--- config.mk ---
export PLATFORM = ihp-sg13g2
export DESIGN_NAME = dff_pipe
export DESIGN_NICKNAME = d
export VERILOG_FILES = /design/src/rtl/dff_pipe.sv
export SDC_FILE = /design/constraint.sdc
export NUM_CORES = 1
export LEC_CHECK = 0
export ABC_CLOCK_PERIOD_IN_PS = 1140
export BUFFER_PORTS_ARGS = -buffer_cell sg13g2_buf_1
export CAP_MARGIN = 20
export CORE_UTILIZATION = 55
export CTS_CLUSTER_SIZE = 6
export DETAILED_ROUTE_END_ITERATION = 6
export PLACE_DENSITY_LB_ADDON = 0.2
export RECOVER_POWER = 25
export SYNTH_ARGS = -nofsm -noshare
export SYNTH_HDL_FRONTEND = slang
export SYNTH_SLANG_ARGS = --single-unit
--- constraint.sdc ---
create_clock -name clk -period 1.14 [get_ports clk]
set_input_delay 0.057 -clock clk [delete_from_list [all_inputs] [get_ports clk]]
set_output_delay 0.057 -clock clk [all_outputs]
set_load 0.01 [all_outputs]
--- src/rtl/dff_pipe.sv ---
// dff_pipe: DEPTH-stage WIDTH-bit register pipeline with valid/ready handshake,
// bubble collapse, synchronous flush and occupancy count. Macro DFF_PIPE_CLR_DATA_EN adds data reset.
module dff_pipe #(
    parameter int unsigned             WIDTH     = 8,
    parameter int unsigned             DEPTH     = 4,
    parameter logic [WIDTH-1:0]        RESET_VAL = {WIDTH{1'b0}},
    localparam int unsigned            OCC_W     = $clog2(DEPTH + 1)
) (
    input  logic             clk,
    input  logic             reset,
    input  logic             flush,
    input  logic             in_valid,
    output logic             in_ready,
    input  logic [WIDTH-1:0] in_data,
    output logic             out_valid,
    input  logic             out_ready,
    output logic [WIDTH-1:0] out_data,
    output logic [OCC_W-1:0] occupancy
);

    logic [DEPTH-1:0] valid_q;
    logic [DEPTH-1:0] valid_d;
    logic [WIDTH-1:0] data_q [DEPTH];
    logic [WIDTH-1:0] data_d [DEPTH];
    logic [DEPTH-1:0] rdy_s;
    logic [DEPTH:0]   src_valid_s;
    logic [WIDTH-1:0] src_data_s [DEPTH+1];
    logic [OCC_W-1:0] occ_s;

    // Ready chain: a stage is ready when it or any stage after it is empty, or the sink accepts.
    always_comb begin
        logic acc;
        acc   = out_ready;
        rdy_s = {DEPTH{1'b0}};
        for (int i = DEPTH - 1; i >= 0; i--) begin
            acc      = acc | ~valid_q[i];
            rdy_s[i] = acc;
        end
    end

    // Source of each stage: the upstream port for stage 0, the previous stage otherwise.
    always_comb begin
        src_valid_s   = {valid_q, in_valid};
        src_data_s[0] = in_data;
        for (int i = 0; i < DEPTH; i++) begin
            src_data_s[i+1] = data_q[i];
        end
    end

    // Next state: flush clears every valid but leaves data untouched; data loads only with a valid source.
    always_comb begin
        valid_d = valid_q;
        for (int i = 0; i < DEPTH; i++) begin
            data_d[i] = data_q[i];
            if (flush) begin
                valid_d[i] = 1'b0;
            end else if (rdy_s[i]) begin
                valid_d[i] = src_valid_s[i];
                if (src_valid_s[i]) begin
                    data_d[i] = src_data_s[i];
                end else begin
                    data_d[i] = data_q[i];
                end
            end else begin
                valid_d[i] = valid_q[i];
            end
        end
    end

    // Occupancy is the population count of the registered valid bits.
    always_comb begin
        occ_s = {OCC_W{1'b0}};
        for (int i = 0; i < DEPTH; i++) begin
            occ_s = occ_s + OCC_W'(valid_q[i]);
        end
    end

    // Valid bit register; reset has priority over flush.
    always_ff @(posedge clk) begin
        if (reset) begin
            valid_q <= {DEPTH{1'b0}};
        end else begin
            valid_q <= valid_d;
        end
    end

`ifdef DFF_PIPE_CLR_DATA_EN
    // Data registers with reset to RESET_VAL.
    always_ff @(posedge clk) begin
        if (reset) begin
            for (int i = 0; i < DEPTH; i++) begin
                data_q[i] <= RESET_VAL;
            end
        end else begin
            data_q <= data_d;
        end
    end
`else
    // Data registers without reset; contents are don't-care while their valid is low.
    always_ff @(posedge clk) begin
        data_q <= data_d;
    end
`endif

    assign in_ready  = rdy_s[0] & ~flush;
    assign out_valid = valid_q[DEPTH-1] & ~flush;
    assign out_data  = data_q[DEPTH-1];
    assign occupancy = occ_s;

endmodule
Word level (Yosys, flattened, before mapping)
Index checks and enable logic that the tools add are counted.
Operators by class
  add/subtract/negate cells: 3
  bitwise operators: 11
  reductions and logical operators: 5
Operator list (number)
  AND reduction 3 bit: 4
  inverter 1 bit: 5
  OR 1 bit: 4
  adder 2 x 1 -> 3 bit: 1
  adder 3 x 1 -> 3 bit: 1
  adder 1 x 1 -> 2 bit: 1
  bitwise AND 1 bit: 2
  OR reduction 2 bit: 1
Storage, ports and cells
  flip-flop bits (word level): 36
  bits of input ports: 13
  output and inout port bits: 13
  word-level logic and storage cells: 27

Longest topological paths before layout
Gate-level depths: netlist (run 1).
  depth after elaboration: 6
  depth in mapped cells: 5
  mapped depth without buffers: 3

Worst setup path after synthesis (run 1)
OpenSTA, ideal clock, no wires.
  path type: flip-flop to flip-flop
  from: reg valid_q[2]
  to: reg data_q[24] in the netlist's numbering
  setup time: 0.122 ns
  arrival time: 0.761 ns
  data required time: 1.018 ns
  setup slack: 0.257 ns
  stages on the path, launching flop included: 6
  path buffers: 2
  period minus slack after synthesis: 0.883 ns
  cell sequence: dfrbpq_1 > nand3b_1 > buf_4 > o21ai_1 > buf_4 > mux2_1
On the way
  word-level cells in the longest chain between the ends: 5
RTL lines
  from (decl): RTL line 21  | logic [DEPTH-1:0] valid_q;
  from (signal assigned): RTL line 81  | valid_q <= {DEPTH{1'b0}};
  from (signal assigned): RTL line 83  | valid_q <= valid_d;
  inverter 1 bit: RTL line 36  | acc = acc | ~valid_q[i];
  OR 1 bit (3 in series): RTL line 36
  AND reduction 3 bit (no source line)
  to (signal assigned): RTL line 101  | data_q <= data_d;
  to (decl): RTL line 23  | logic [WIDTH-1:0] data_q [DEPTH];
No other way between the ends.
A chain may end at the register's enable or synchronous reset.

Final worst setup path (run 1)
  from: reg valid_q[2]
  to: out in_ready
On the way
  word-level cells in the longest chain between the ends: 5
RTL lines
  inverter 1 bit: RTL line 36
  OR 1 bit (3 in series): RTL line 36
  bitwise AND 1 bit: RTL line 105  | assign in_ready = rdy_s[0] & ~flush;
  to (decl): RTL line 13  | output logic in_ready,
No other way between the ends.

==> flow_summary.json, run 1 <==
{
  "outcome": "complete, no violations",
  "grt_pass1_wl_mm": 5.92,
  "synth_warnings": 1,
  "cts_tree": "built",
  "synth_area_sq_um": 2780,
  "die_h_um": 106,
  "pin_count": 26,
  "reg2reg_to": "data_q[24]$_DFFE_PP_",
  "path_cells": "nand3b_1, buf_1, nor2_1, nor2_1, buf_1",
  "power.leakage_nw": 111,
  "final-instance-count-excl-fill": 179,
  "crit_fanout": 4,
  "grt_overflow": 0,
  "well_tap_count": 0,
  "max_stage_delay_ns": 0.22,
  "crit_type": "register to output pin",
  "power.density_nw_per_um2": 842,
  "tns_ns": 0,
  "clockBufferDepth": 2,
  "placement.io_buffers": 25,
  "fmax_mhz": 959,
  "end_kind": "output pin",
  "finalCritPeriodShare": 0.915,
  "r2r-start": "valid_q[2]$_SDFFE_PP0P_",
  "holdCritPathClass": "input port to register",
  "placed_cells": 166,
  "setup.worst_path.end": "in_ready",
  "fin_ws_ns": 0.0967,
  "grt_pass1_vias": 957,
  "wl_metal2_mm": 2.11,
  "drt_iter0_drc": 58,
  "ir_drop_v": 0.00255,
  "synth_top_area_frac": 0.635,
  "fill_cells": 227,
  "dp_hpwl_mm": 3.00,
  "critPathSlowestCell": "dfrbpq_1",
  "synthTopCellsByArea": "dfrbpq_1 64%, mux2_1 21%, buf_1 2.1%, buf_4 2.1%, nor2_1 1.6%",
  "drv_fanout": 0,
  "clock_latency_ns": 0.21,
  "r2r_slack_ns": 0.1,
  "ys_types": 19,
  "cts_inserted_buffers": 9,
  "final_nets": 190,
  "core-area_sq_um": 4800,
  "slew_viol_final": 0,
  "synth_seq_cells": 36,
  "grt_usage": 0.0505,
  "diodes": 0,
  "rsz0062_at_grt": "false",
  "place.gp.congestion": 0.473,
  "ant_nets": 0,
  "cts_num_sinks": 36,
  "routed_wirelength_mm": 3.62,
  "routedWlPerCell_um": 20.2,
  "yosysSeqAreaShare": 0.635,
  "drive_gt1_frac": 0.101,
  "synthCells": 114,
  "die_x_um": 106,
  "cts-root-buf": "buf_4",
  "worst-path-stages": 5,
  "cp.required_ns": 1.08,
  "grt_max_degree": 9,
  "clk_pin_slew_ns": 0.04,
  "drv_cap": 0,
  "critical_path_arrival_ns": 0.99,
  "tightestPinTransition_ns": 0.415,
  "wl_metal3_mm": 1.50,
  "r2r_cells": 4,
  "antenna_found_initial": 0,
  "slew_headroom": 0.835,
  "fin_worst_skew_ns": 0.00331,
  "place_area_sq_um": 3130,
  "post-route-drc-count": 0,
  "route.metal4.wl_um": 10,
  "place_ws_ns": 0.129,
  "viasPerCell": 4.80,
  "via_count": 859,
  "die-area_sq_um": 11200,
  "syn_area_per_cell_sq_um": 24.4,
  "htree_levels": 3,
  "crit_start": "valid_q[2]$_SDFFE_PP0P_",
  "start_util": 0.578,
  "dr.max_layer_used": "Metal4",
  "cp.buffers_inverters": 2,
  "synth_area_leader_cell": "dfrbpq_1",
  "path_delay_family": "simple AND/OR/NAND/NOR gates",
  "dr.pass1.iters": 4,
  "fp-row-count": 18,
  "finalHoldViolCount": 0,
  "cp-start-kind": "register",
  "post-route-min-period_ns": 1.04,
  "finalSetupViolCount": 0,
  "fin_area_sq_um": 3290,
  "area_growth_syn_to_layout_pct": 18.6
}
==> worst min path at each step <==
stage	startpoint	end	slack [ns]	depth (start not counted)
floorplan	flush	out_valid	0.15	1
global placement	in_data[0]	data_q[24]$_DFFE_PP_	0.25	2
detailed placement	in_data[3]	data_q[27]$_DFFE_PP_	0.25	2
CTS	in_data[5]	data_q[29]$_DFFE_PP_	0.02	2
global route	in_data[2]	data_q[26]$_DFFE_PP_	0.01	2
finish	in_data[3]	data_q[27]$_DFFE_PP_	0.03	2
==> state kept, by name, indices dropped and copies added (netlist names) <==
register / count
valid_q: 4
data_q: 24
out_data: 8
==> cell type report <==
cell class                 count  area, sq um  share of cell area
clock inverter                 4         21.8             0.00662
tie                           36          261              0.0794
sequential                    36         1770               0.537
clock buffer                   9          131              0.0397
timing repair buffer          29          218              0.0662
inverter                       5         29.0             0.00882
multi-input combinational     60          864               0.262
==> per-layer routing <==
metal,vias up,track usage
Metal4,0,0
Metal1,500,-
Metal3,4,0.0768
Metal2,355,0.132
Metal5,-,0
==> Yosys cell counts <==
cell,instances
xnor2_1,2
a221oi_1,1
buf_4,4
mux2_1,32
a21o_1,1
nor2b_1,4
nor3_2,1
and2_1,3
o21ai_1,4
nand2_1,2
tiehi,1
nand3b_1,2
inv_1,4
xor2_1,1
inv_2,1
nor2_1,6
nor3_1,1
buf_1,8
dfrbpq_1,36
==> cell families after synthesis <==
| family | after synthesis | share of synthesized area |
|---|---|---|
| AOI/OAI and AO/OA | 6 | 0.0229 |
| xor gates and xnor gates | 3 | 0.0157 |
| buffers and inverters | 17 | 0.0523 |
| DFF | 36 | 0.635 |
| muxes | 32 | 0.209 |
| other | 1 | 0.00261 |
| and+or+nand+nor | 19 | 0.0621 |
==> power breakdown <==
group	internal, mW	switching [mW]	total (mW)
sequential	1.97	0.0683	2.04
clock	0.299	0.271	0.570
combinational	0.113	0.0543	0.167
==> layout by cell type (no fill, tap or decap), types with 2 or more instances in the layout <==
master,Yosys,final
and2_1,3,3
buf_1,8,25
buf_2,0,4
buf_4,4,9
dfrbpq_1,36,34
dfrbpq_2,0,2
inv_1,4,8
mux2_1,32,32
nand3b_1,2,2
nor2_1,6,6
nor2b_1,4,4
o21ai_1,4,4
tiehi,1,36
xnor2_1,2,2
==> stage by stage <==
step	power [mW]	hold slack [ns]	util
after floorplan	2.17	0.149	-
after global placement	2.21	0.247	0.652
after detailed placement	2.23	0.252	0.652
after CTS	2.80	0.0242	0.684
after global routing	2.88	0.0146	0.686
final	2.77	0.0323	0.686
==> what timing repair did <==
item                       in CTS  in global routing
setup endpoints to repair       0                  1
setup buffers                   0                  0
resized for setup               0                  4
hold buffers                    0                  0
(Power assumes the default switching activity.)
==> run 2, diff against run 1 <==
--- a/config.mk
+++ b/config.mk
@@ -6,13 +6,13 @@
 export NUM_CORES = 1
 export LEC_CHECK = 0
 export ABC_CLOCK_PERIOD_IN_PS = 1140
-export BUFFER_PORTS_ARGS = -buffer_cell sg13g2_buf_1
 export CAP_MARGIN = 20
-export CORE_UTILIZATION = 55
+export CORE_UTILIZATION = 60
 export CTS_CLUSTER_SIZE = 6
 export DETAILED_ROUTE_END_ITERATION = 6
+export DONT_BUFFER_PORTS = 1
 export PLACE_DENSITY_LB_ADDON = 0.2
-export RECOVER_POWER = 25
+export RECOVER_POWER = 50
 export SYNTH_ARGS = -nofsm -noshare
 export SYNTH_HDL_FRONTEND = slang
 export SYNTH_SLANG_ARGS = --single-unit
==> run 2 against run 1 <==
Compared with the run above:
- count of clock-buffer cells in the layout stayed put
- sequential share of layout area down 0.23 points
- wire length is 1.1% higher
- setup slack better by 0.0036 ns
- maximum frequency is 0.34% higher
- largest power group unchanged
==> flow_summary.json, run 2 (synthesis results as in run 1) <==
{
  "outcome": "complete, no violations",
  "die_x_um": 103,
  "antenna_found_initial": 0,
  "viasPerCell": 4.85,
  "fin_worst_skew_ns": 0.00878,
  "total_power_mw": 2.64,
  "finalHoldViolCount": 0,
  "pwr-share-seq": 0.769,
  "fin_area_sq_um": 3300,
  "top_register": "data_q",
  "slew_headroom": 0.908,
  "cts_inserted_buffers": 9,
  "diodes": 0,
  "die_h_um": 103,
  "place_area_sq_um": 2950,
  "place.gp.congestion": 0.482,
  "slew_viol_final": 0,
  "cp.buffers_inverters": 0,
  "ir_drop_v": 0.00469,
  "grt_usage": 0.0522,
  "clock_latency_ns": 0.24,
  "cp.required_ns": 1.08,
  "tightestPinTransition_ns": 0.231,
  "crit_fanout": 5,
  "drt_iter0_drc": 24,
  "area_growth_syn_to_layout_pct": 18.8,
  "cts_tree": "built",
  "critPathSlowestCell": "dfrbpq_1",
  "final-instance-count-excl-fill": 170,
  "cp-start-kind": "register",
  "dr.pass1.iters": 4,
  "fill_cells": 148,
  "tns_ns": 0,
  "timing.hold.ws_ns": 0.147,
  "post-route-min-period_ns": 1.04,
  "pin_count": 26,
  "dp_hpwl_mm": 2.68,
  "power.density_nw_per_um2": 800,
  "fp-row-count": 17,
  "via_count": 825,
  "cts-root-buf": "buf_2",
  "largest_reg_flops": 24,
  "power.net_switching_mw": 0.390,
  "drv_cap": 0,
  "routed_wirelength_mm": 3.66,
  "critical_path_arrival_ns": 0.98,
  "routedWlPerCell_um": 21.5,
  "combPwrFrac": 0.066,
  "place_ws_ns": 0.0596,
  "die-area_sq_um": 10600,
  "finalSetupViolCount": 0,
  "core-area_sq_um": 4350,
  "well_tap_count": 0,
  "grt_pass1_wl_mm": 5.65,
  "power.leakage_nw": 91.9,
  "grt_pass1_vias": 869,
  "max_stage_delay_ns": 0.25,
  "final_util": 0.758,
  "crit_type": "register to output pin",
  "grt_overflow": 0,
  "path_cells": "nand2_2, a21o_1, a221oi_1",
  "fin_ws_ns": 0.100,
  "clock_power_share": 0.165,
  "clockBufferDepth": 2,
  "start_util": 0.638,
  "final_nets": 181,
  "mostFrequentLayoutCells": "36 x dfrbpq_1, 36 x tiehi, 32 x mux2_1",
  "fmax_mhz": 962,
  "placement.io_buffers": 0,
  "rsz0062_at_grt": "false",
  "path_delay_family": "compound AO/OA/AOI/OAI gates",
  "drive_gt1_frac": 0.0941,
  "end_kind": "output pin",
  "clk_pin_slew_ns": 0.06,
  "swShare": 0.148,
  "ant_nets": 0,
  "post-route-drc-count": 0,
  "finalCritPeriodShare": 0.912,
  "grt_max_degree": 9,
  "cts_num_sinks": 36,
  "internal_power_mw": 2.25,
  "drv_fanout": 0,
  "holdCritPathClass": "input port to register",
  "placed_cells": 141,
  "htree_levels": 3
}
run 2: cell types whose count changed in the layout (fill, tap and decap cells not counted):
| cell | delta |
|---|---|
| nor3_2 | +1 |
| inv_1 | +1 |
| dlygate4sd3_1 | +12 |
| buf_1 | -21 |
| buf_4 | -7 |
| inv_2 | -1 |
| nor3_1 | -1 |
| dfrbpq_2 | -2 |
| buf_2 | +7 |
| dfrbpq_1 | +2 |
run 2: what timing repair did:
item	CTS	global route
endpoints found under the setup margin	0	25
resized for setup	0	2
hold endpoints to repair	12	0
setup buffers	0	4
hold buffers	12	0
run 2: cell type report:
cell class,instances,area (sq um),share of cell area
tie,36,261,0.0792
sequential,36,1760,0.535
timing repair buffer,20,272,0.0825
clock inverter,4,21.8,0.00660
clock buffer,9,81.6,0.0248
multi-input combinational,60,871,0.264
inverter,5,27.2,0.00825
run 2: power by group through the flow:
stage | Clock (mW) | Combinational (mW) | Sequential (mW)
6_report | 0.436 | 0.175 | 2.03
5_1_grt | 0.510 | 0.192 | 2.04
4_1_cts | 0.450 | 0.171 | 2.03
3_5_place_dp | 0 | 0.146 | 2.06
3_3_place_gp | 0 | 0.139 | 2.05
2_1_floorplan | 0 | 0.142 | 2.03
run 2: worst paths after layout:
check / start / endpoint / slack [ns] / depth (start not counted)
max: valid_q[0]$_SDFFE_PP0P_ / occupancy[1] / 0.10 / 3
min: out_ready / valid_q[0]$_SDFFE_PP0P_ / 0.15 / 4
max reg2reg: valid_q[2]$_SDFFE_PP0P_ / out_data[0]$_DFFE_PP_ / 0.14 / 4
min reg2reg: data_q[9]$_DFFE_PP_ / data_q[9]$_DFFE_PP_ / 0.32 / 1
run 2: worst register-to-register path, stage delays in order (launching register included):
cell	delay, ns
dfrbpq_1	0.22
inv_1	0.11
nor3_2	0.11
buf_1	0.22
mux2_1	0.22
run 2: per-layer routing:
layer	routed length, um	vias to the layer above	GRT usage
Metal5	0	-	0
Metal4	19	0	0
Metal3	1520	6	0.0812
Metal2	2120	339	0.135
Metal1	-	480	-
==> run 3, diff against run 2 <==
--- a/config.mk
+++ b/config.mk
@@ -7,10 +7,13 @@
 export LEC_CHECK = 0
 export ABC_CLOCK_PERIOD_IN_PS = 1140
 export CAP_MARGIN = 20
-export CORE_UTILIZATION = 60
+export CELL_PAD_IN_SITES_DETAIL_PLACEMENT = 1
+export CELL_PAD_IN_SITES_GLOBAL_PLACEMENT = 1
+export CORE_UTILIZATION = 50
 export CTS_CLUSTER_SIZE = 6
 export DETAILED_ROUTE_END_ITERATION = 6
 export DONT_BUFFER_PORTS = 1
+export GPL_ROUTABILITY_DRIVEN = 0
 export PLACE_DENSITY_LB_ADDON = 0.2
 export RECOVER_POWER = 50
 export SYNTH_ARGS = -nofsm -noshare
==> run 3 against run 2 <==
Compared with the run above:
- clock skew decreased by 0.0050 ns
- count of clock-buffer cells in the layout stayed put
- flip-flop and latch count unchanged
- wire length rose by 5.9%
- core utilization shrank 14 points
- combinational power is essentially flat
- clock power grew 35%
- die area rose by 13%
- first-iteration DRC count increased by 42%
- sequential power about the same
- cell area decreased by 0.27%
- power is 5.9% higher
==> flow_summary.json, run 3 (synthesis results as in run 1) <==
{
  "fin_area_sq_um": 3290,
  "post-route-drc-count": 0,
  "viasPerCell": 5.01,
  "grt_pass1_wl_mm": 6.30,
  "holdCritPathClass": "input port to register",
  "timing.hold.ws_ns": 0.0218,
  "cts_num_sinks": 36,
  "drive_gt1_frac": 0.0909,
  "fin_worst_skew_ns": 0.00376,
  "grt_usage": 0.0507,
  "combPwrFrac": 0.062,
  "wl_metal3_mm": 1.60,
  "die_x_um": 110,
  "dr.max_layer_used": "Metal4",
  "clk_pin_slew_ns": 0.04,
  "total_power_mw": 2.80,
  "largest_reg_flops": 24,
  "post-route-min-period_ns": 1.01,
  "fp-row-count": 19,
  "via_count": 826,
  "placement.io_buffers": 0,
  "diodes": 0,
  "cp.required_ns": 1.08,
  "routedWlPerCell_um": 23.5,
  "cp-start-kind": "register",
  "well_tap_count": 0,
  "cts-root-buf": "buf_4",
  "grt_max_degree": 9,
  "clock_latency_ns": 0.22,
  "power.leakage_nw": 132,
  "clockBufferDepth": 2,
  "final_common_cell": "tiehi",
  "cts_inserted_buffers": 9,
  "antenna_found_initial": 0,
  "drt_iter0_drc": 34,
  "dp_hpwl_mm": 2.79,
  "power.net_switching_mw": 0.406,
  "grt_overflow": 0,
  "start_util": 0.523,
  "power.density_nw_per_um2": 850,
  "mostFrequentLayoutCells": "36 x tiehi, 34 x dfrbpq_1, 32 x mux2_1",
  "fill_cells": 303,
  "rsz0062_at_grt": "false",
  "place_area_sq_um": 2950,
  "finalSetupViolCount": 0,
  "tightestPinTransition_ns": 0.403,
  "finalHoldViolCount": 0,
  "drv_cap": 0,
  "ir_drop_v": 0.00625,
  "drv_fanout": 0,
  "routed_wirelength_mm": 3.87,
  "grt_pass1_vias": 943,
  "fmax_mhz": 992,
  "slew_viol_final": 0,
  "route.metal4.wl_um": 94,
  "wl_metal2_mm": 2.18,
  "critical_path_arrival_ns": 0.95,
  "pin_count": 26,
  "end_kind": "output pin",
  "top_register": "data_q",
  "finalCritPeriodShare": 0.884,
  "core-area_sq_um": 5310,
  "cts_tree": "built",
  "htree_levels": 3,
  "crit_type": "register to output pin",
  "pwr-share-seq": 0.729,
  "die-area_sq_um": 12000,
  "swShare": 0.145,
  "tns_ns": 0,
  "outcome": "complete, no violations",
  "dr.pass1.iters": 4,
  "final_util": 0.620,
  "clock_power_share": 0.210,
  "final_nets": 176,
  "area_growth_syn_to_layout_pct": 18.5,
  "internal_power_mw": 2.39,
  "ant_nets": 0,
  "die_h_um": 110,
  "crit_fanout": 5,
  "slew_headroom": 0.839
}
==> run 3: cell count changes in the layout (fill, tap and decap cells not counted), sizes merged <==
cell	change
buf	-4
dlygate4sd3	-1
==> run 3: area by class of cell <==
class | count | area [sq um] | area share
clock buffers | 9 | 131 | 0.0397
clock inverters | 4 | 21.8 | 0.00662
inverters | 5 | 27.2 | 0.00827
multi-input cells | 60 | 864 | 0.263
flip-flops and latches | 36 | 1770 | 0.537
tie cells | 36 | 261 | 0.0794
repair buffers | 15 | 218 | 0.0662
==> run 3: metrics by stage <==
stage / setup slack (ns) / std cells
floorplan: 0.257 / 149
global placement: 0.147 / 141
CTS: 0.0599 / 165
global route: 0.0119 / 165
detailed placement: 0.107 / 141
finish: 0.132 / 165
==> run 3: worst paths after layout <==
| kind | startpoint | end | slack, ns | cells after the start |
|---|---|---|---|---|
| max | valid_q[0]$_SDFFE_PP0P_ | occupancy[1] | 0.13 | 3 |
| min | in_valid | valid_q[0]$_SDFFE_PP0P_ | 0.02 | 3 |
| max reg2reg | valid_q[2]$_SDFFE_PP0P_ | data_q[15]$_DFFE_PP_ | 0.14 | 3 |
| min reg2reg | data_q[28]$_DFFE_PP_ | data_q[20]$_DFFE_PP_ | 0.32 | 1 |
==> run 3: timing repair <==
| action | CTS | global route |
|---|---|---|
| endpoints found under the hold margin | 12 | 0 |
| setup buffers | 0 | 0 |
| resized for setup | 0 | 5 |
| hold buffers | 11 | 0 |
| setup endpoints to repair | 0 | 25 |
==> run 3: worst max-delay path: stages, from the launching register on <==
cell	delay, ns
dfrbpq_1	0.24
nand2_2	0.14
a21o_1	0.15
a221oi_1	0.20
==> run 3: power by group through the flow <==
stage	clock [mW]	combinational, mW	sequential [mW]
floorplan	0	0.142	2.03
global placement	0	0.140	2.06
detailed placement	0	0.146	2.06
CTS	0.605	0.170	2.04
global route	0.643	0.191	2.06
finish	0.587	0.172	2.04
==> run 3: metal layers <==
layer / up-vias / global-route usage
Metal5: - / 0
Metal2: 343 / 0.135
Metal1: 472 / -
Metal3: 11 / 0.0746
Metal4: 0 / 0.00202
